**src/rtl/uart_pkg.sv**
```systemverilog
`default_nettype none
// ============================================================================
// Module      : uart_pkg
// Description : Shared types and helpers for the configurable UART core:
//               parity selection, TX/RX state encodings, bit-period divisor
//               and the RX FIFO entry layout.
// Revision    : 1.0 - initial parametrised release
// ============================================================================
package uart_pkg;

  typedef enum logic [1:0] {
    NONE = 2'd0,
    EVEN = 2'd1,
    ODD  = 2'd2
  } parity_mode_t;

  typedef enum logic [2:0] {
    TX_IDLE   = 3'd0,
    TX_START  = 3'd1,
    TX_DATA   = 3'd2,
    TX_PARITY = 3'd3,
    TX_STOP   = 3'd4
  } tx_state_t;

  typedef enum logic [2:0] {
    RX_IDLE   = 3'd0,
    RX_START  = 3'd1,
    RX_DATA   = 3'd2,
    RX_PARITY = 3'd3,
    RX_STOP   = 3'd4
  } rx_state_t;

  // Entries are sized for the widest legal frame; narrower frames zero-pad.
  localparam int c_max_data_bits = 8;

  typedef struct packed {
    logic [c_max_data_bits-1:0] data;
    logic                       parity_err;
    logic                       frame_err;
  } rx_entry_t;

  // Bit period in system clocks, truncated.
  function automatic int unsigned calc_div(input logic [27:0] clock_freq,
                                           input logic [23:0] baud_rate);
    return 32'(clock_freq) / 32'(baud_rate);
  endfunction

endpackage
`default_nettype wire

```
**src/rtl/uart_rx_fifo.sv**
```systemverilog
`default_nettype none
// ============================================================================
// Module      : uart_rx_fifo
// Description : First-word-fall-through receive FIFO with a sticky overrun
//               flag. Head entry is presented combinationally from storage.
// Revision    : 1.0 - initial release
// ============================================================================
module uart_rx_fifo #(
  parameter int DEPTH = 4,
  parameter int WIDTH = 10
) (
  input  logic             clk,
  input  logic             rst_n,
  input  logic             push,
  input  logic [WIDTH-1:0] push_data,
  input  logic             pop,
  output logic [WIDTH-1:0] head_data,
  output logic             not_empty,
  output logic             overrun
);

  localparam int              c_aw      = $clog2(DEPTH);
  localparam logic [c_aw:0]   c_ptr_one = (c_aw+1)'(1);

  logic [WIDTH-1:0] r_mem [DEPTH];
  logic [c_aw:0]    r_wr_ptr;
  logic [c_aw:0]    r_rd_ptr;
  logic             r_overrun;
  logic             w_empty;
  logic             w_full;
  logic             w_do_pop;
  logic             w_do_push;

  // Extra pointer MSB separates full (MSBs differ) from empty (MSBs equal).
  assign w_empty   = (r_wr_ptr == r_rd_ptr);
  assign w_full    = (r_wr_ptr[c_aw] != r_rd_ptr[c_aw]) &&
                     (r_wr_ptr[c_aw-1:0] == r_rd_ptr[c_aw-1:0]);
  // A pop on an empty FIFO is ignored; a pop frees the slot for a same-cycle push.
  assign w_do_pop  = pop && !w_empty;
  assign w_do_push = push && (!w_full || w_do_pop);

  assign head_data = r_mem[r_rd_ptr[c_aw-1:0]];
  assign not_empty = !w_empty;
  assign overrun   = r_overrun;

  // Storage and pointer update.
  always_ff @(posedge clk or negedge rst_n) begin
    if (!rst_n) begin
      r_wr_ptr <= '0;
      r_rd_ptr <= '0;
      for (int i = 0; i < DEPTH; i++) begin
        r_mem[i] <= '0;
      end
    end else begin
      if (w_do_push) begin
        r_mem[r_wr_ptr[c_aw-1:0]] <= push_data;
        r_wr_ptr                  <= r_wr_ptr + c_ptr_one;
      end
      if (w_do_pop) begin
        r_rd_ptr <= r_rd_ptr + c_ptr_one;
      end
    end
  end

  // Sticky overrun: set on a dropped push, cleared by the next accepted pop.
  always_ff @(posedge clk or negedge rst_n) begin
    if (!rst_n) begin
      r_overrun <= 1'b0;
    end else if (push && w_full && !w_do_pop) begin
      r_overrun <= 1'b1;
    end else if (w_do_pop) begin
      r_overrun <= 1'b0;
    end
  end

endmodule
`default_nettype wire

```
**src/rtl/uart_core_cfg.sv**
```systemverilog
`default_nettype none
// ============================================================================
// Module      : uart_core_cfg
// Description : Full-duplex UART with compile-time data width, parity and
//               stop-bit count, feeding a FWFT RX FIFO with error flags.
// Revision    : 1.0 - initial parametrised release
// ============================================================================
module uart_core_cfg
  import uart_pkg::*;
#(
  parameter logic [27:0] CLOCK_FREQ    = 28'd100000000,
  parameter logic [23:0] BAUD_RATE     = 24'd9600,
  parameter int          DATA_BITS     = 8,
  parameter int          PARITY_MODE   = 0,
  parameter int          STOP_BITS     = 1,
  parameter int          RX_FIFO_DEPTH = 4
) (
  input  logic                 clk_10ns,
  input  logic                 uart_reset,
  input  logic                 uart_tx_start,
  input  logic [DATA_BITS-1:0] uart_transmit_data,
  output logic                 uart_tx_ready,
  output logic                 uart_tx_d_out,
  input  logic                 uart_rx_d_in,
  output logic [DATA_BITS-1:0] uart_received_data,
  output logic                 uart_rx_valid,
  input  logic                 uart_rx_read,
  output logic                 uart_rx_parity_err,
  output logic                 uart_rx_frame_err,
  output logic                 uart_rx_overrun
);

  localparam int unsigned        c_div        = calc_div(CLOCK_FREQ, BAUD_RATE);
  localparam int                 c_cnt_w      = $clog2(c_div);
  localparam logic [c_cnt_w-1:0] c_bit_last   = c_cnt_w'(c_div - 1);
  localparam logic [c_cnt_w-1:0] c_half_last  = c_cnt_w'(c_div / 2 - 1);
  localparam logic [c_cnt_w-1:0] c_cnt_one    = c_cnt_w'(1);
  localparam logic [2:0]         c_last_data  = 3'(DATA_BITS - 1);
  localparam logic               c_last_stop  = (STOP_BITS == 2);
  localparam parity_mode_t       c_parity     = parity_mode_t'(PARITY_MODE[1:0]);
  localparam logic               c_has_parity = (c_parity != NONE);
  localparam logic               c_odd        = (c_parity == ODD);

  // ---------------------------------------------------------------- TX ----
  tx_state_t            r_tx_state;
  logic [c_cnt_w-1:0]   r_tx_cnt;
  logic [2:0]           r_tx_bit;
  logic                 r_tx_stop;
  logic [DATA_BITS-1:0] r_tx_shift;
  logic                 r_tx_par;
  logic                 r_tx_line;
  logic                 r_tx_ready;
  logic                 w_tx_bit_end;

  assign w_tx_bit_end  = (r_tx_cnt == c_bit_last);
  assign uart_tx_d_out = r_tx_line;
  assign uart_tx_ready = r_tx_ready;

  // Transmit FSM: every bit is held for one full bit period; line and ready are registered.
  always_ff @(posedge clk_10ns or negedge uart_reset) begin
    if (!uart_reset) begin
      r_tx_state <= TX_IDLE;
      r_tx_cnt   <= '0;
      r_tx_bit   <= '0;
      r_tx_stop  <= 1'b0;
      r_tx_shift <= '0;
      r_tx_par   <= 1'b0;
      r_tx_line  <= 1'b1;
      r_tx_ready <= 1'b1;
    end else begin
      case (r_tx_state)
        TX_IDLE: begin
          if (uart_tx_start) begin
            r_tx_shift <= uart_transmit_data;
            r_tx_par   <= (^uart_transmit_data) ^ c_odd;
            r_tx_line  <= 1'b0;
            r_tx_ready <= 1'b0;
            r_tx_cnt   <= '0;
            r_tx_bit   <= '0;
            r_tx_stop  <= 1'b0;
            r_tx_state <= TX_START;
          end
        end
        TX_START: begin
          if (w_tx_bit_end) begin
            r_tx_cnt   <= '0;
            r_tx_line  <= r_tx_shift[0];
            r_tx_state <= TX_DATA;
          end else begin
            r_tx_cnt <= r_tx_cnt + c_cnt_one;
          end
        end
        TX_DATA: begin
          if (w_tx_bit_end) begin
            r_tx_cnt <= '0;
            if (r_tx_bit == c_last_data) begin
              if (c_has_parity) begin
                r_tx_line  <= r_tx_par;
                r_tx_state <= TX_PARITY;
              end else begin
                r_tx_line  <= 1'b1;
                r_tx_state <= TX_STOP;
              end
            end else begin
              r_tx_bit   <= r_tx_bit + 3'd1;
              r_tx_shift <= r_tx_shift >> 1;
              r_tx_line  <= r_tx_shift[1];
            end
          end else begin
            r_tx_cnt <= r_tx_cnt + c_cnt_one;
          end
        end
        TX_PARITY: begin
          if (w_tx_bit_end) begin
            r_tx_cnt   <= '0;
            r_tx_line  <= 1'b1;
            r_tx_state <= TX_STOP;
          end else begin
            r_tx_cnt <= r_tx_cnt + c_cnt_one;
          end
        end
        TX_STOP: begin
          if (w_tx_bit_end) begin
            r_tx_cnt <= '0;
            if (r_tx_stop == c_last_stop) begin
              r_tx_ready <= 1'b1;
              r_tx_state <= TX_IDLE;
            end else begin
              r_tx_stop <= 1'b1;
            end
          end else begin
            r_tx_cnt <= r_tx_cnt + c_cnt_one;
          end
        end
        default: begin
          r_tx_line  <= 1'b1;
          r_tx_ready <= 1'b1;
          r_tx_state <= TX_IDLE;
        end
      endcase
    end
  end

  // ---------------------------------------------------------------- RX ----
  logic                 r_rx_meta;
  logic                 r_rx_sync;
  logic                 r_rx_prev;
  rx_state_t            r_rx_state;
  logic [c_cnt_w-1:0]   r_rx_cnt;
  logic [2:0]           r_rx_bit;
  logic [DATA_BITS-1:0] r_rx_shift;
  logic                 r_rx_par_bit;
  logic                 r_rx_push;
  rx_entry_t            r_rx_entry;
  rx_entry_t            w_head;
  logic                 w_rx_bit_end;
  logic                 w_rx_half_end;

  assign w_rx_bit_end  = (r_rx_cnt == c_bit_last);
  assign w_rx_half_end = (r_rx_cnt == c_half_last);

  // Two-flop synchroniser plus one delayed copy for falling-edge detection.
  always_ff @(posedge clk_10ns or negedge uart_reset) begin
    if (!uart_reset) begin
      r_rx_meta <= 1'b1;
      r_rx_sync <= 1'b1;
      r_rx_prev <= 1'b1;
    end else begin
      r_rx_meta <= uart_rx_d_in;
      r_rx_sync <= r_rx_meta;
      r_rx_prev <= r_rx_sync;
    end
  end

  // Receive FSM: mid-bit sampling; the entry is pushed at the first stop-bit sample.
  always_ff @(posedge clk_10ns or negedge uart_reset) begin
    if (!uart_reset) begin
      r_rx_state   <= RX_IDLE;
      r_rx_cnt     <= '0;
      r_rx_bit     <= '0;
      r_rx_shift   <= '0;
      r_rx_par_bit <= 1'b0;
      r_rx_push    <= 1'b0;
      r_rx_entry   <= '0;
    end else begin
      r_rx_push <= 1'b0;
      case (r_rx_state)
        RX_IDLE: begin
          if (r_rx_prev && !r_rx_sync) begin
            r_rx_cnt   <= '0;
            r_rx_state <= RX_START;
          end
        end
        RX_START: begin
          if (w_rx_half_end) begin
            r_rx_cnt <= '0;
            r_rx_bit <= '0;
            // Line already back high at mid-start: treat as a glitch.
            r_rx_state <= r_rx_sync ? RX_IDLE : RX_DATA;
          end else begin
            r_rx_cnt <= r_rx_cnt + c_cnt_one;
          end
        end
        RX_DATA: begin
          if (w_rx_bit_end) begin
            r_rx_cnt   <= '0;
            r_rx_shift <= {r_rx_sync, r_rx_shift[DATA_BITS-1:1]};
            if (r_rx_bit == c_last_data) begin
              r_rx_state <= c_has_parity ? RX_PARITY : RX_STOP;
            end else begin
              r_rx_bit <= r_rx_bit + 3'd1;
            end
          end else begin
            r_rx_cnt <= r_rx_cnt + c_cnt_one;
          end
        end
        RX_PARITY: begin
          if (w_rx_bit_end) begin
            r_rx_cnt     <= '0;
            r_rx_par_bit <= r_rx_sync;
            r_rx_state   <= RX_STOP;
          end else begin
            r_rx_cnt <= r_rx_cnt + c_cnt_one;
          end
        end
        RX_STOP: begin
          if (w_rx_bit_end) begin
            r_rx_cnt              <= '0;
            r_rx_push             <= 1'b1;
            r_rx_entry.data       <= c_max_data_bits'(r_rx_shift);
            r_rx_entry.parity_err <= c_has_parity &
                                     (r_rx_par_bit ^ (^r_rx_shift) ^ c_odd);
            r_rx_entry.frame_err  <= !r_rx_sync;
            r_rx_state            <= RX_IDLE;
          end else begin
            r_rx_cnt <= r_rx_cnt + c_cnt_one;
          end
        end
        default: begin
          r_rx_state <= RX_IDLE;
        end
      endcase
    end
  end

  uart_rx_fifo #(
    .DEPTH (RX_FIFO_DEPTH),
    .WIDTH ($bits(rx_entry_t))
  ) u_rx_fifo (
    .clk       (clk_10ns),
    .rst_n     (uart_reset),
    .push      (r_rx_push),
    .push_data (r_rx_entry),
    .pop       (uart_rx_read),
    .head_data (w_head),
    .not_empty (uart_rx_valid),
    .overrun   (uart_rx_overrun)
  );

  assign uart_received_data = w_head.data[DATA_BITS-1:0];
  assign uart_rx_parity_err = w_head.parity_err;
  assign uart_rx_frame_err  = w_head.frame_err;

endmodule
`default_nettype wire

```
**config.mk**
```make
export PLATFORM = asap7
export DESIGN_NAME = uart_core_cfg
export DESIGN_NICKNAME = d
export VERILOG_FILES = /design/src/rtl/uart_pkg.sv /design/src/rtl/uart_rx_fifo.sv /design/src/rtl/uart_core_cfg.sv
export SDC_FILE = /design/constraint.sdc
export NUM_CORES = 1
export LEC_CHECK = 0
export BUFFER_PORTS_ARGS = -buffer_cell BUFx2_ASAP7_75t_R
export CORE_MARGIN = 2.5
export CORE_UTILIZATION = 25
export CORNER = BC
export DETAILED_ROUTE_END_ITERATION = 7
export MAX_ROUTING_LAYER = M5
export PLACE_DENSITY = 0.43
export SYNTH_ARGS = -nofsm -noshare
export SYNTH_HDL_FRONTEND = slang
export SYNTH_HIERARCHICAL = 1
export SYNTH_MINIMUM_KEEP_SIZE = 0
export SYNTH_SLANG_ARGS = --single-unit
```
**constraint.sdc**
```tcl
# times in ps, capacitances in fF
create_clock -name clk_10ns -period 467 [get_ports clk_10ns]
set_clock_uncertainty 15 [all_clocks]
set_input_delay 116.75 -clock clk_10ns [delete_from_list [all_inputs] [get_ports clk_10ns]]
set_output_delay 116.75 -clock clk_10ns [all_outputs]
set_load 3 [all_outputs]
```
**After elaboration in Yosys (flattened, before gate mapping)**

Index checks and enable logic that the tools add are counted.

- Memories kept: 0
- Bits in registers: 119
- Input bits: 13
- Bits in writable memories: 0
- Logic and storage cells: 159
- Output and inout bits: 14
- Latch bits: 0
- Bits in read-only memories: 0

- Order comparisons: 3
- Eq/ne operators: 31
- Bitwise gates (word level): 4
- Div/mod/pow operators: 0
- Reduce and logical (&&, ||, !) cells: 34
- Multiply operators: 0
- Mux-type cells: 57
- Add/sub/neg operators: 6
- Shifts and indexed selects: 0

Operators by type and width:

| kind | count |
|---|---|
| $mux W14 | 5 |
| $mux W3 | 19 |
| $pmux W14 S3 | 1 |
| $bwmux W40 | 1 |
| $mux W10 | 3 |
| $ne A2 B2 Y1 const B | 15 |
| $pmux W3 S5 | 2 |
| $add A14 B1 Y14 const B | 2 |
| $eq A14 B14 Y1 const B | 2 |
| $pmux W14 S2 | 1 |
| $mux W8 | 3 |
| $bmux W10 S2 | 1 |
| $demux W10 S2 | 1 |
| $pmux W8 S2 | 1 |
| $eq A14 B13 Y1 const B | 1 |
| $mux W1 | 13 |
| $add A3 B1 Y3 const B | 4 |
| $eq A3 B2 Y1 const B | 4 |
| $eq A3 B3 Y1 const B | 4 |
| $pmux W3 S2 | 2 |
| $reduce_and A4 Y1 | 3 |
| $reduce_bool A2 Y1 | 5 |
| $reduce_and A2 Y1 | 4 |
| $logic_and A1 B1 Y1 | 7 |
| 22 further kinds | 31 |

**Depth between registers and ports, before layout**

Gate-level depths: netlist (run 1).

- Depth after elaboration: 6
- Gate-level depth with buffers: 8
- Gate-level depth less buffers: 5

**By module**

The synthesis (run 1) kept the hierarchy.

Modules (own cells, without submodules):

| module | sequential area each (µm²) | times used | cells an instance | area an instance (µm²) |
|---|---|---|---|---|
| uart_core_cfg | 26.915 | 1 | 410 | 57.445 |
| uart_rx_fifo | 17.817 | 1 | 264 | 37.704 |

**Worst setup path after synthesis (run 1)**

OpenSTA, ideal clock, no wires.

- Kind: reg-to-output
- From: reg u_rx_fifo.r_rd_ptr[1]
- To: out uart_received_data[0]
- Required time: 335.2 ps
- Slack: 197.7 ps
- Cell stages (with the launch flop): 6
- Arrival: 137.6 ps
- Buffers on the path: 2
- Path through: DFFASRHQNx1 BUFx6f BUFx2 NAND2x1 OA211x2 AO21x1

- Word-level cells in the longest chain between the ends: 4

RTL lines:

| element | line | RTL |
|---|---|---|
| from (decl) | uart_rx_fifo.sv:27 | `logic [c_aw:0] r_rd_ptr;` |
| from (signal assigned) | uart_rx_fifo.sv:60 | `r_rd_ptr <= r_rd_ptr + c_ptr_one;` |
| $not A2 Y3 (not written as such) | uart_rx_fifo.sv:42 | `assign head_data = r_mem[r_rd_ptr[c_aw-1:0]];` |
| $bmux W10 S2 | uart_rx_fifo.sv:42 |  |
| $mux W10 (not written as such) (2 in series) | uart_rx_fifo.sv:42 |  |
| to (decl) | uart_core_cfg.sv:25 | `output logic [DATA_BITS-1:0] uart_received_data,` |

No other way between the ends. The select of a mux whose other input is x is not followed.

**Worst setup path in the final report (run 1)**

- From: reg u_rx_fifo.r_rd_ptr[0]
- To: out uart_received_data[5]

The elaborated chain is that of the path after synthesis.

==> results of run 1 <==
==> sequential cells by signal, indices dropped and copies added, names as in the netlist, 3 cells and up <==
register and cells:
r_tx_shift 8, r_tx_bit 3, r_tx_cnt 14, r_rx_shift 8, r_tx_state 3, u_rx_fifo/r_mem 40
r_rx_cnt 14, u_rx_fifo/r_wr_ptr 3, r_rx_bit 3, r_rx_entry 9, u_rx_fifo/r_rd_ptr 3, r_rx_state 3
==> final timing paths <==
check                                       from               endpoint
max in group asynchronous             uart_reset      u_rx_fifo/overrun
max                        u_rx_fifo/r_rd_ptr[0]  uart_received_data[5]
min reg2reg                            r_rx_meta              r_rx_sync
min                                    r_rx_meta              r_rx_sync
max reg2reg                u_rx_fifo/r_rd_ptr[0]    u_rx_fifo/r_mem[15]
min in group asynchronous             uart_reset    u_rx_fifo/r_mem[18]
==> final cells by class <==
class                   instances  area share, %
repair buffers                 30           2.13
tie cells                     122           4.91
inverters                      88           3.54
clock inverters                 4          0.322
clock buffers                  27           4.70
flip-flops and latches        118           41.2
well taps                     142           3.81
multi-input cells             427           39.4
==> cell usage after synthesis (2+ instances only) <==
cell type    number
AND2x2           27
AND3x1           45
AND4x1           10
AND5x1            5
AO21x1           59
AO21x2           19
AOI21x1          21
BUFx12f           2
BUFx2            28
BUFx3             2
BUFx6f            6
DFFASRHQNx1     118
INVx1            88
NAND2x1          37
NAND2x2           2
NOR2x1           29
NOR3x1            3
OA211x2          21
OA21x2           37
OAI21x1          15
OAI22x1           4
OR2x2            10
OR3x1            37
OR4x1            16
OR5x1             7
TIEHIx1           2
XNOR2x2          11
XOR2x2            5
==> stage by stage <==
step / cells / power [µW] / setup slack [ps] / instance area (µm²)
after floorplan: 793 / 706 / 198 / 100
after global placement: 927 / 745 / 134 / 103
after detailed placement: 927 / 743 / 135 / 103
after CTS: 958 / 1220 / 65.6 / 109
after global routing: 958 / 1250 / 55.2 / 109
final: 958 / 1200 / 71.9 / 109
==> layer usage <==
metal / wire, µm / part of all wire [%] / vias up / GRT usage (%)
M6: 0 / 0 / 0 / -
M5: 52 / 2.7 / 0 / 1.19
M3: 913 / 47 / 135 / 7.58
M2: 900 / 46 / 3583 / 9.54
M7: 0 / 0 / - / -
M1: - / - / 2422 / -
M4: 70 / 3.6 / 31 / 0.991
==> where the power goes <==
group	leakage [µW]	internal [µW]	switching [µW]
logic	0.0371	178	195
clock network	0.00504	306	165
registers	0.0126	311	49.9
total	0.0547	795	410
==> critical path: stages (launching register included) <==
cell and delay, ps:
DFFASRHQNx1 75, INVx1 44, OA211x2 44, AO21x1 17, BUFx2 18
==> kinds of logic after synthesis <==
family,count (synthesis),share of synthesized area [%]
AND/OR/NAND/NOR,231,22.5
AO/OA/AOI/OAI,179,19.6
buffers and inverters,126,7.85
flip-flops,118,47.0
XOR/XNOR,17,2.88
other,3,0.138
==> placed cells by master, fill, tap and decap left out, types with 3 or more instances in the layout <==
cell and n:
OR4x1 16, OR2x2 10, OAI21x1 15, OR3x1 37, AND5x1 5, INVx1 88
TIEHIx1 118, AND4x1 10, BUFx3 4, OA21x2 37, OA211x2 21, XNOR2x2 11
NOR3x1 3, OR5x1 7, AOI21x1 21, AND2x2 27, BUFx10 16, BUFx12 5
AO21x2 19, AND3x1 45, BUFx2 28, NAND2x1 37, NOR2x1 29, XOR2x2 5
AO21x1 59, OAI22x1 4, TIELOx1 4, DFFASRHQNx1 118
==> reports/metrics.cfg, run 1 <==
[status]
status=finished, final reports clean

[routing]
routedWlPerCell_um=2.02
first_pass_iters=3
dr_total_vias=6171
ant_nets=0
drt-total-wl_mm=1.94
drt_iter0_markers=142
drc=0
viasPerCell=6.44

[global_route]
grt_pass1_vias=5720
grt_remaining_overflow=0
grt_max_degree=62
grt_usage_pct=5.15
grt_pass1_wl_mm=3.06

[min_path]
holdPathStages=1
hp-class=register to register

[clocking]
cts_tree=built
post-cts-setup-buffer-count=0
numCtsBuffers=17
cts_root_buf=BUFx4
ctsResizeCount=0
clk_pin_slew_ps=11
ctsHtreeMaxLevel=4
cts_num_sinks=118
cts.path.max_buffers=2
clk_latency_ps=63
hold_buffers=0

[timing]
tightest_slew_ps=192
hold_violations=0
hold_ws_ps=16.7
fmax_ghz=2.53
slew_viol_final=0
setup_viol=0
finalSetupTns_ps=0
rsz0062_at_grt=false
relSlewSlack_pct=39.9
period_needed_ps=395
fin_crit_sh_pct=84.6

[synthesis]
synth_cell_types=36
yosysWarnings=33
yosysTopAreaCell=DFFASRHQNx1
synth_area_leaders=DFFASRHQNx1 47%, AO21x1 5.4%, AND3x1 4.1%
synth_top_area_share_pct=47.0
synth-seq-cells=118
synthCells=674
syn-cell-area_um2=95.1
ys_seq_area_share_pct=47.0
async_flop_share_pct=100
yosys_most_used_dff=DFFASRHQNx1
avgSynthCellArea_um2=0.141

[final_layout]
seqCellArea_um2=44.7
nets=817
drive_gt1_share_pct=24.0
postLayoutCoreUtil_pct=29.2
syn2layout_area_growth_pct=14.2
diodes=0
fillers=1801
multi_input_area_um2=42.8

[critical_path]
rr_worst_depth=5
worstSetupEndpointType=primary output
critPathKind=register to primary output
required_ps=335
crit_path_max_fanout=14
reg2reg_slack_ps=162
crit_arrival_ps=263
start_kind=register

[placement]
routabilityCongestion=0.565
hpwlAfterDp_mm=1.34
portBuffers=26

[floorplanning]
fp-row-count=71
fp.dieArea_um2=601
start_util_pct=25.5
ioPinCount=27
die_h_um=24.5
core_um2=373
dieWidth_um=24.5

[power_and_ir_drop]
power-per-cell-area_mw_per_mm2=11100
leakage_uw=0.0547
vdd.ir_drop.worst_mv=3.44

[flow_run]
maxCapViolations=0

(Power assumes the default switching activity.)
==> run 2, diff against run 1 <==
Clock period 467 ps to 410 ps, I/O delays scaled along.
==> reports/metrics.cfg, run 2 (synthesized netlist as in run 1, its figures left out) <==
[global_route]
grt_max_degree=59  ; was 62
grt_remaining_overflow=0  ; unchanged
grt_pass1_wl_mm=3.02  ; was 3.06 mm
grt_pass1_vias=5703  ; was 5720
grt_usage_pct=5.07  ; was 5.15%

[clocking]
cts_num_sinks=118  ; unchanged
hold_buffers=0  ; unchanged
numCtsBuffers=17  ; unchanged
cts.path.max_buffers=2  ; unchanged
clk_latency_ps=63  ; about the same
post-cts-setup-buffer-count=0  ; unchanged
cts_root_buf=BUFx4  ; unchanged
ctsHtreeMaxLevel=4  ; unchanged
cts_tree=built  ; unchanged
clk_pin_slew_ps=12  ; was 11 ps
ctsResizeCount=0  ; unchanged

[min_path]
worstHoldStart=r_rx_meta  ; unchanged
hp-class=register to register  ; unchanged

[timing]
relSlewSlack_pct=58.1  ; was 39.9%
hold_ws_ps=17.6  ; was 16.7 ps
slew_viol_final=0  ; unchanged
hold_violations=0  ; unchanged
period_needed_ps=372
tightest_slew_ps=134  ; was 192 ps
fin_crit_sh_pct=90.9
rsz0062_at_grt=false  ; unchanged
setup_viol=0  ; unchanged
finalSetupTns_ps=0  ; unchanged
fmax_ghz=2.68

[critical_path]
crit_arrival_ps=255  ; was 263 ps
critPathKind=register to primary output  ; unchanged
required_ps=293  ; was 335 ps
start_kind=register  ; unchanged
crit_start=u_rx_fifo/r_rd_ptr[0]  ; unchanged
crit_path_max_fanout=14  ; unchanged
worstSetupEndpointType=primary output  ; unchanged
r2r-start=u_rx_fifo/r_rd_ptr[0]  ; unchanged

[final_layout]
diodes=0  ; unchanged
nets=818  ; was 817
drive_gt1_share_pct=24.2  ; was 24.0%
reg.largest.list=u_rx_fifo/r_mem x40, r_rx_cnt x14, r_tx_cnt x14  ; unchanged
regMostFlops=u_rx_fifo/r_mem  ; unchanged
largest_reg_flops=40  ; unchanged
syn2layout_area_growth_pct=14.3  ; was 14.2%
post-route-cell-area_um2=109  ; about the same
final_cell_mix=118 x DFFASRHQNx1, 118 x TIEHIx1, 88 x INVx1  ; unchanged

[floorplanning]
fp.dieArea_um2=601  ; unchanged
ioPinCount=27  ; unchanged
core_um2=373  ; unchanged
start_util_pct=25.5  ; unchanged
dieWidth_um=24.5  ; unchanged
fp-row-count=71  ; unchanged
die_h_um=24.5  ; unchanged

[routing]
viasPerCell=6.53  ; was 6.44
drt_iter0_markers=130  ; was 142
routedWlPerCell_um=2.00  ; was 2.02 µm
first_pass_iters=3  ; unchanged
drc=0  ; unchanged
dr_total_vias=6270  ; was 6171
drt-total-wl_mm=1.92  ; was 1.94 mm
ant_nets=0  ; unchanged

[power_and_ir_drop]
leakage_uw=0.0549  ; was 0.0547 µW
power-per-cell-area_mw_per_mm2=12500  ; was 11100 mW/mm²
total_power_uw=1360  ; was 1200 µW
vdd.ir_drop.worst_mv=3.68  ; was 3.44 mV

[placement]
hpwlAfterDp_mm=1.34  ; about the same
placed_cell_area_um2=103  ; about the same
routabilityCongestion=0.572  ; was 0.565
portBuffers=26  ; unchanged

[flow_run]
maxCapViolations=0  ; unchanged

[status]
status=finished, final reports clean  ; unchanged

run 2: final timing paths:
path	to	slack, ps	cells past startpoint
max reg2reg	u_rx_fifo/r_mem[38]	110	5
max	uart_received_data[7]	38	4
min	r_rx_sync	18	1
max in group asynchronous	r_rx_sync	259	2
min in group asynchronous	u_rx_fifo/r_mem[31]	31	1
min reg2reg	r_rx_sync	18	1
run 2: cell type report:
class	count	area, µm²
Tie cell	122	5.34
Clock buffer	24	4.72
Sequential cell	118	44.7
Inverter	88	3.85
Fill cell	1806	264
Timing Repair Buffer	31	2.46
Clock inverter	8	0.700
Tap cell	142	4.14
Multi-Input combinational cell	427	42.8
run 2: where the power goes:
group          leakage (µW)  internal (µW)  switching [µW]
logic                0.0373            203             220
registers            0.0126            354            57.8
clock network       0.00499            332             198
total                0.0549            888             475
run 2: layer usage:
layer  global-route usage, %  part of all wire [%]  wire [µm]
M7                         -                     0          0
M6                         -                     0          0
M5                      1.10                   2.7         51
M4                      1.06                   4.0         77
M3                      7.39                    48        916
M2                      9.47                    46        876
run 2: worst max-delay path, cell delays in order (launching register included):
cell and delay, ps:
DFFASRHQNx1 74, INVx1 40, OA211x2 42, AO21x1 16, BUFx2 17
run 2: stage by stage:
step / setup slack [ps] / util, % / cells
5_1_grt: 24.1 / 29.2 / 960
6_report: 37.5 / 29.2 / 960
3_5_place_dp: 101 / 27.7 / 928
4_1_cts: 29.7 / 29.2 / 960
2_1_floorplan: 155 / - / 793
3_3_place_gp: 107 / 27.7 / 928
==> run 3, diff against run 2 <==
Settings changed: ABC_AREA from default to 1, GPL_TIMING_DRIVEN from default to 0.
==> reports/metrics.cfg, run 3 <==
[critical_path]
required_ps=293  ; about the same
critPathKind=register to primary output  ; unchanged
worstSetupEndpointType=primary output  ; unchanged
crit_path_max_fanout=10  ; was 14
cp-endpoint=uart_received_data[1]  ; was uart_received_data[7]
slowest_delay_ps=42  ; was 74 ps
crit_buf_inv=3  ; was 2
timing.rr.end=r_rx_cnt[1]  ; was u_rx_fifo/r_mem[38]
path_cells=BUFx6f -> BUFx2 -> NOR2x1 -> AO21x1 -> AO21x1 -> BUFx2  ; was INVx1 -> OA211x2 -> AO21x1 -> BUFx2
reg2reg_slack_ps=169  ; was 110 ps
cp_top_family=buffers and inverters  ; was flip-flops
crit_start=u_rx_fifo/r_rd_ptr[0]  ; unchanged
rr_worst_depth=8  ; was 5
worst-path-stages=6  ; was 4
r2r-start=r_rx_state[0]  ; was u_rx_fifo/r_rd_ptr[0]
crit_arrival_ps=218  ; was 255 ps
start_kind=register  ; unchanged
critPathSlowestCell=DFFASRHQNx1  ; unchanged

[synthesis]
yosysTopAreaCell=DFFASRHQNx1  ; unchanged
synth_area_leaders=DFFASRHQNx1 40%, OAI21x1 8.0%, NAND3x1 7.7%  ; was DFFASRHQNx1 47%, AO21x1 5.4%, AND3x1 4.1%
synth_top_area_share_pct=39.7  ; was 47.0%
synthCells=800  ; was 674
synth_cell_types=40  ; was 36
yosys_most_used_dff=DFFASRHQNx1  ; unchanged
yosysWarnings=33  ; unchanged
syn-cell-area_um2=113  ; was 95.1 µm²
yosysMostFrequentCell=DFFASRHQNx1  ; unchanged
ys_seq_area_share_pct=39.7  ; was 47.0%
avgSynthCellArea_um2=0.141  ; about the same
async_flop_share_pct=100  ; unchanged
synth_common_cells=118 x DFFASRHQNx1, 113 x INVx1, 80 x NOR2x1  ; was 118 x DFFASRHQNx1, 88 x INVx1, 59 x AO21x1
synth-seq-cells=118  ; unchanged

[power_and_ir_drop]
leakage_uw=0.0717  ; was 0.0549 µW
seqPwrFrac_pct=28.1  ; was 30.2%
total_power_uw=1070  ; was 1360 µW
p_comb_share_pct=21.5  ; was 31.0%
vdd.ir_drop.worst_mv=3.81  ; was 3.68 mV
p_sw_uw=343  ; was 475 µW
p_int_uw=726  ; was 888 µW
power-per-cell-area_mw_per_mm2=8210  ; was 12500 mW/mm²
clkPwrFrac_pct=50.4  ; was 38.8%
switching_share_pct=32.1  ; was 34.9%

[global_route]
grt_pass1_wl_mm=3.47  ; was 3.02 mm
grt_remaining_overflow=0  ; unchanged
grt_pass1_vias=6388  ; was 5703
grt_max_degree=56  ; was 59
grt_usage_pct=5.06  ; was 5.07%

[routing]
drt_iter0_markers=97  ; was 130
first_pass_iters=4  ; was 3
viasPerCell=5.97  ; was 6.53
m4WireLength_um=99  ; was 77 µm
drt-total-wl_mm=2.14  ; was 1.92 mm
drc=0  ; unchanged
wl_m3_mm=1.03  ; was 916 µm
ant_nets=0  ; unchanged
dr_total_vias=6736  ; was 6270
routedWlPerCell_um=1.89  ; was 2.00 µm
drt-m2-wl_um=981  ; was 876 µm

[placement]
portBuffers=26  ; unchanged
routabilityCongestion=0.555  ; was 0.572
hpwlAfterDp_mm=1.55  ; was 1.34 mm
placed_cell_area_um2=125  ; was 103 µm²
dp_slack_ps=135  ; was 101 ps

[final_layout]
largest_reg_flops=40  ; unchanged
diodes=0  ; unchanged
nets=976  ; was 818
regMostFlops=u_rx_fifo/r_mem  ; unchanged
postLayoutCoreUtil_pct=29.6  ; was 29.2%
drive_gt1_share_pct=23.0  ; was 24.2%
syn2layout_area_growth_pct=15.6  ; was 14.3%
post-route-cell-area_um2=130  ; was 109 µm²
reg.largest.list=u_rx_fifo/r_mem x40, r_rx_cnt x14, r_tx_cnt x14  ; unchanged
final_cell_mix=118 x DFFASRHQNx1, 118 x TIEHIx1, 113 x INVx1  ; was 118 x DFFASRHQNx1, 118 x TIEHIx1, 88 x INVx1
fillers=2053  ; was 1806

[floorplanning]
die_h_um=26.2  ; was 24.5 µm
core_um2=440  ; was 373 µm²
ioPinCount=27  ; unchanged
start_util_pct=25.6  ; was 25.5%
fp-row-count=77  ; was 71
fp.dieArea_um2=688  ; was 601 µm²
dieWidth_um=26.2  ; was 24.5 µm

[timing]
tightest_slew_ps=107  ; was 134 ps
setup_viol=0  ; unchanged
fmax_ghz=2.98  ; was 2.68 GHz
relSlewSlack_pct=66.6  ; was 58.1%
hold_violations=0  ; unchanged
slew_viol_final=0  ; unchanged
fin_crit_sh_pct=81.9  ; was 90.9%
setup_ws_ps=74.2  ; was 37.5 ps
rsz0062_at_grt=false  ; unchanged
period_needed_ps=336  ; was 372 ps
finalSetupTns_ps=0  ; unchanged

[clocking]
cts_root_buf=BUFx4  ; unchanged
numCtsBuffers=17  ; unchanged
ctsHtreeMaxLevel=4  ; unchanged
cts_tree=built  ; unchanged
clk_pin_slew_ps=10  ; was 12 ps
cts.path.max_buffers=2  ; unchanged
ctsResizeCount=0  ; unchanged
hold_buffers=0  ; unchanged
cts_num_sinks=118  ; unchanged
clk_latency_ps=63  ; about the same
post-cts-setup-buffer-count=0  ; unchanged

[flow_run]
maxCapViolations=0  ; unchanged

[status]
status=finished, final reports clean  ; unchanged

[min_path]
hp-class=register to register  ; unchanged

## run 3: cell types whose count changed after synthesis, moves of 20 or more
cell	delta
AND3x1	-27
OR3x1	-35
OA21x2	-31
OA211x2	-20
NAND3x1	+53
NAND2x2	+43
NAND2x1	+40
INVx1	+25
OAI21x1	+62
NOR2x1	+51
## run 3: layer usage
metal  share of wire (%)  vias up  GRT usage [%]
M7                     0        -              -
M6                     0        0              -
M5                   1.1        0          0.736
M4                   4.6       21           1.48
M3                    48      118           7.44
M2                    46     3874           9.29
M1                     -     2723              -
## run 3: cells by family after synthesis
logic type / count (synthesis) / synth area share [%]
flops: 118 / 39.7
other cells: 3 / 0.117
xor+xnor: 11 / 1.62
simple gates: 332 / 33.5
compound gates: 170 / 16.3
buf+inv: 166 / 8.69
## run 3: cell type report
type / instances / area (µm²) / share of cell area, %
multi-input cells: 513 / 58.0 / 44.5
flip-flops and latches: 118 / 44.7 / 34.4
inverters: 128 / 5.92 / 4.55
clock buffers: 30 / 5.47 / 4.20
tie cells: 119 / 5.21 / 4.00
well taps: 154 / 4.49 / 3.45
plain buffers: 38 / 3.86 / 2.97
repair buffers: 28 / 2.55 / 1.96
## run 3: how the worst min path moves through the flow
stage | start | endpoint | slack (ps) | depth (start not counted)
detailed placement | r_rx_meta | r_rx_sync | 19 | 1
global route | uart_rx_d_in | r_rx_meta | 17 | 1
finish | r_rx_meta | r_rx_sync | 17 | 1
floorplan | r_rx_meta | r_rx_sync | 16 | 1
global placement | r_rx_meta | r_rx_sync | 20 | 1
CTS | r_rx_meta | r_rx_sync | 18 | 1
## run 3: worst register-to-register path, stage by stage, from the launching register on
cell and delay (ps):
DFFASRHQNx1 54, INVx3 18, OA21x2 21, AOI21x1 22
INVx4 20, NOR2x2 17, NAND2x2 18, BUFx12f 17
AND3x2 24
## run 3: metrics by stage
step                instances  hold slack, ps
CTS                      1128            17.6
global placement         1096            19.8
detailed placement       1098            19.2
finish                   1128            17.4
floorplan                 916            15.8
global route             1128            16.8
## run 3: power groups by stage
stage / Sequential, µW / Clock, µW / Combinational (µW)
floorplan: 304 / 0 / 199
global placement: 307 / 0 / 230
detailed placement: 306 / 0 / 232
CTS: 300 / 551 / 233
global route: 301 / 569 / 244
finish: 300 / 538 / 230
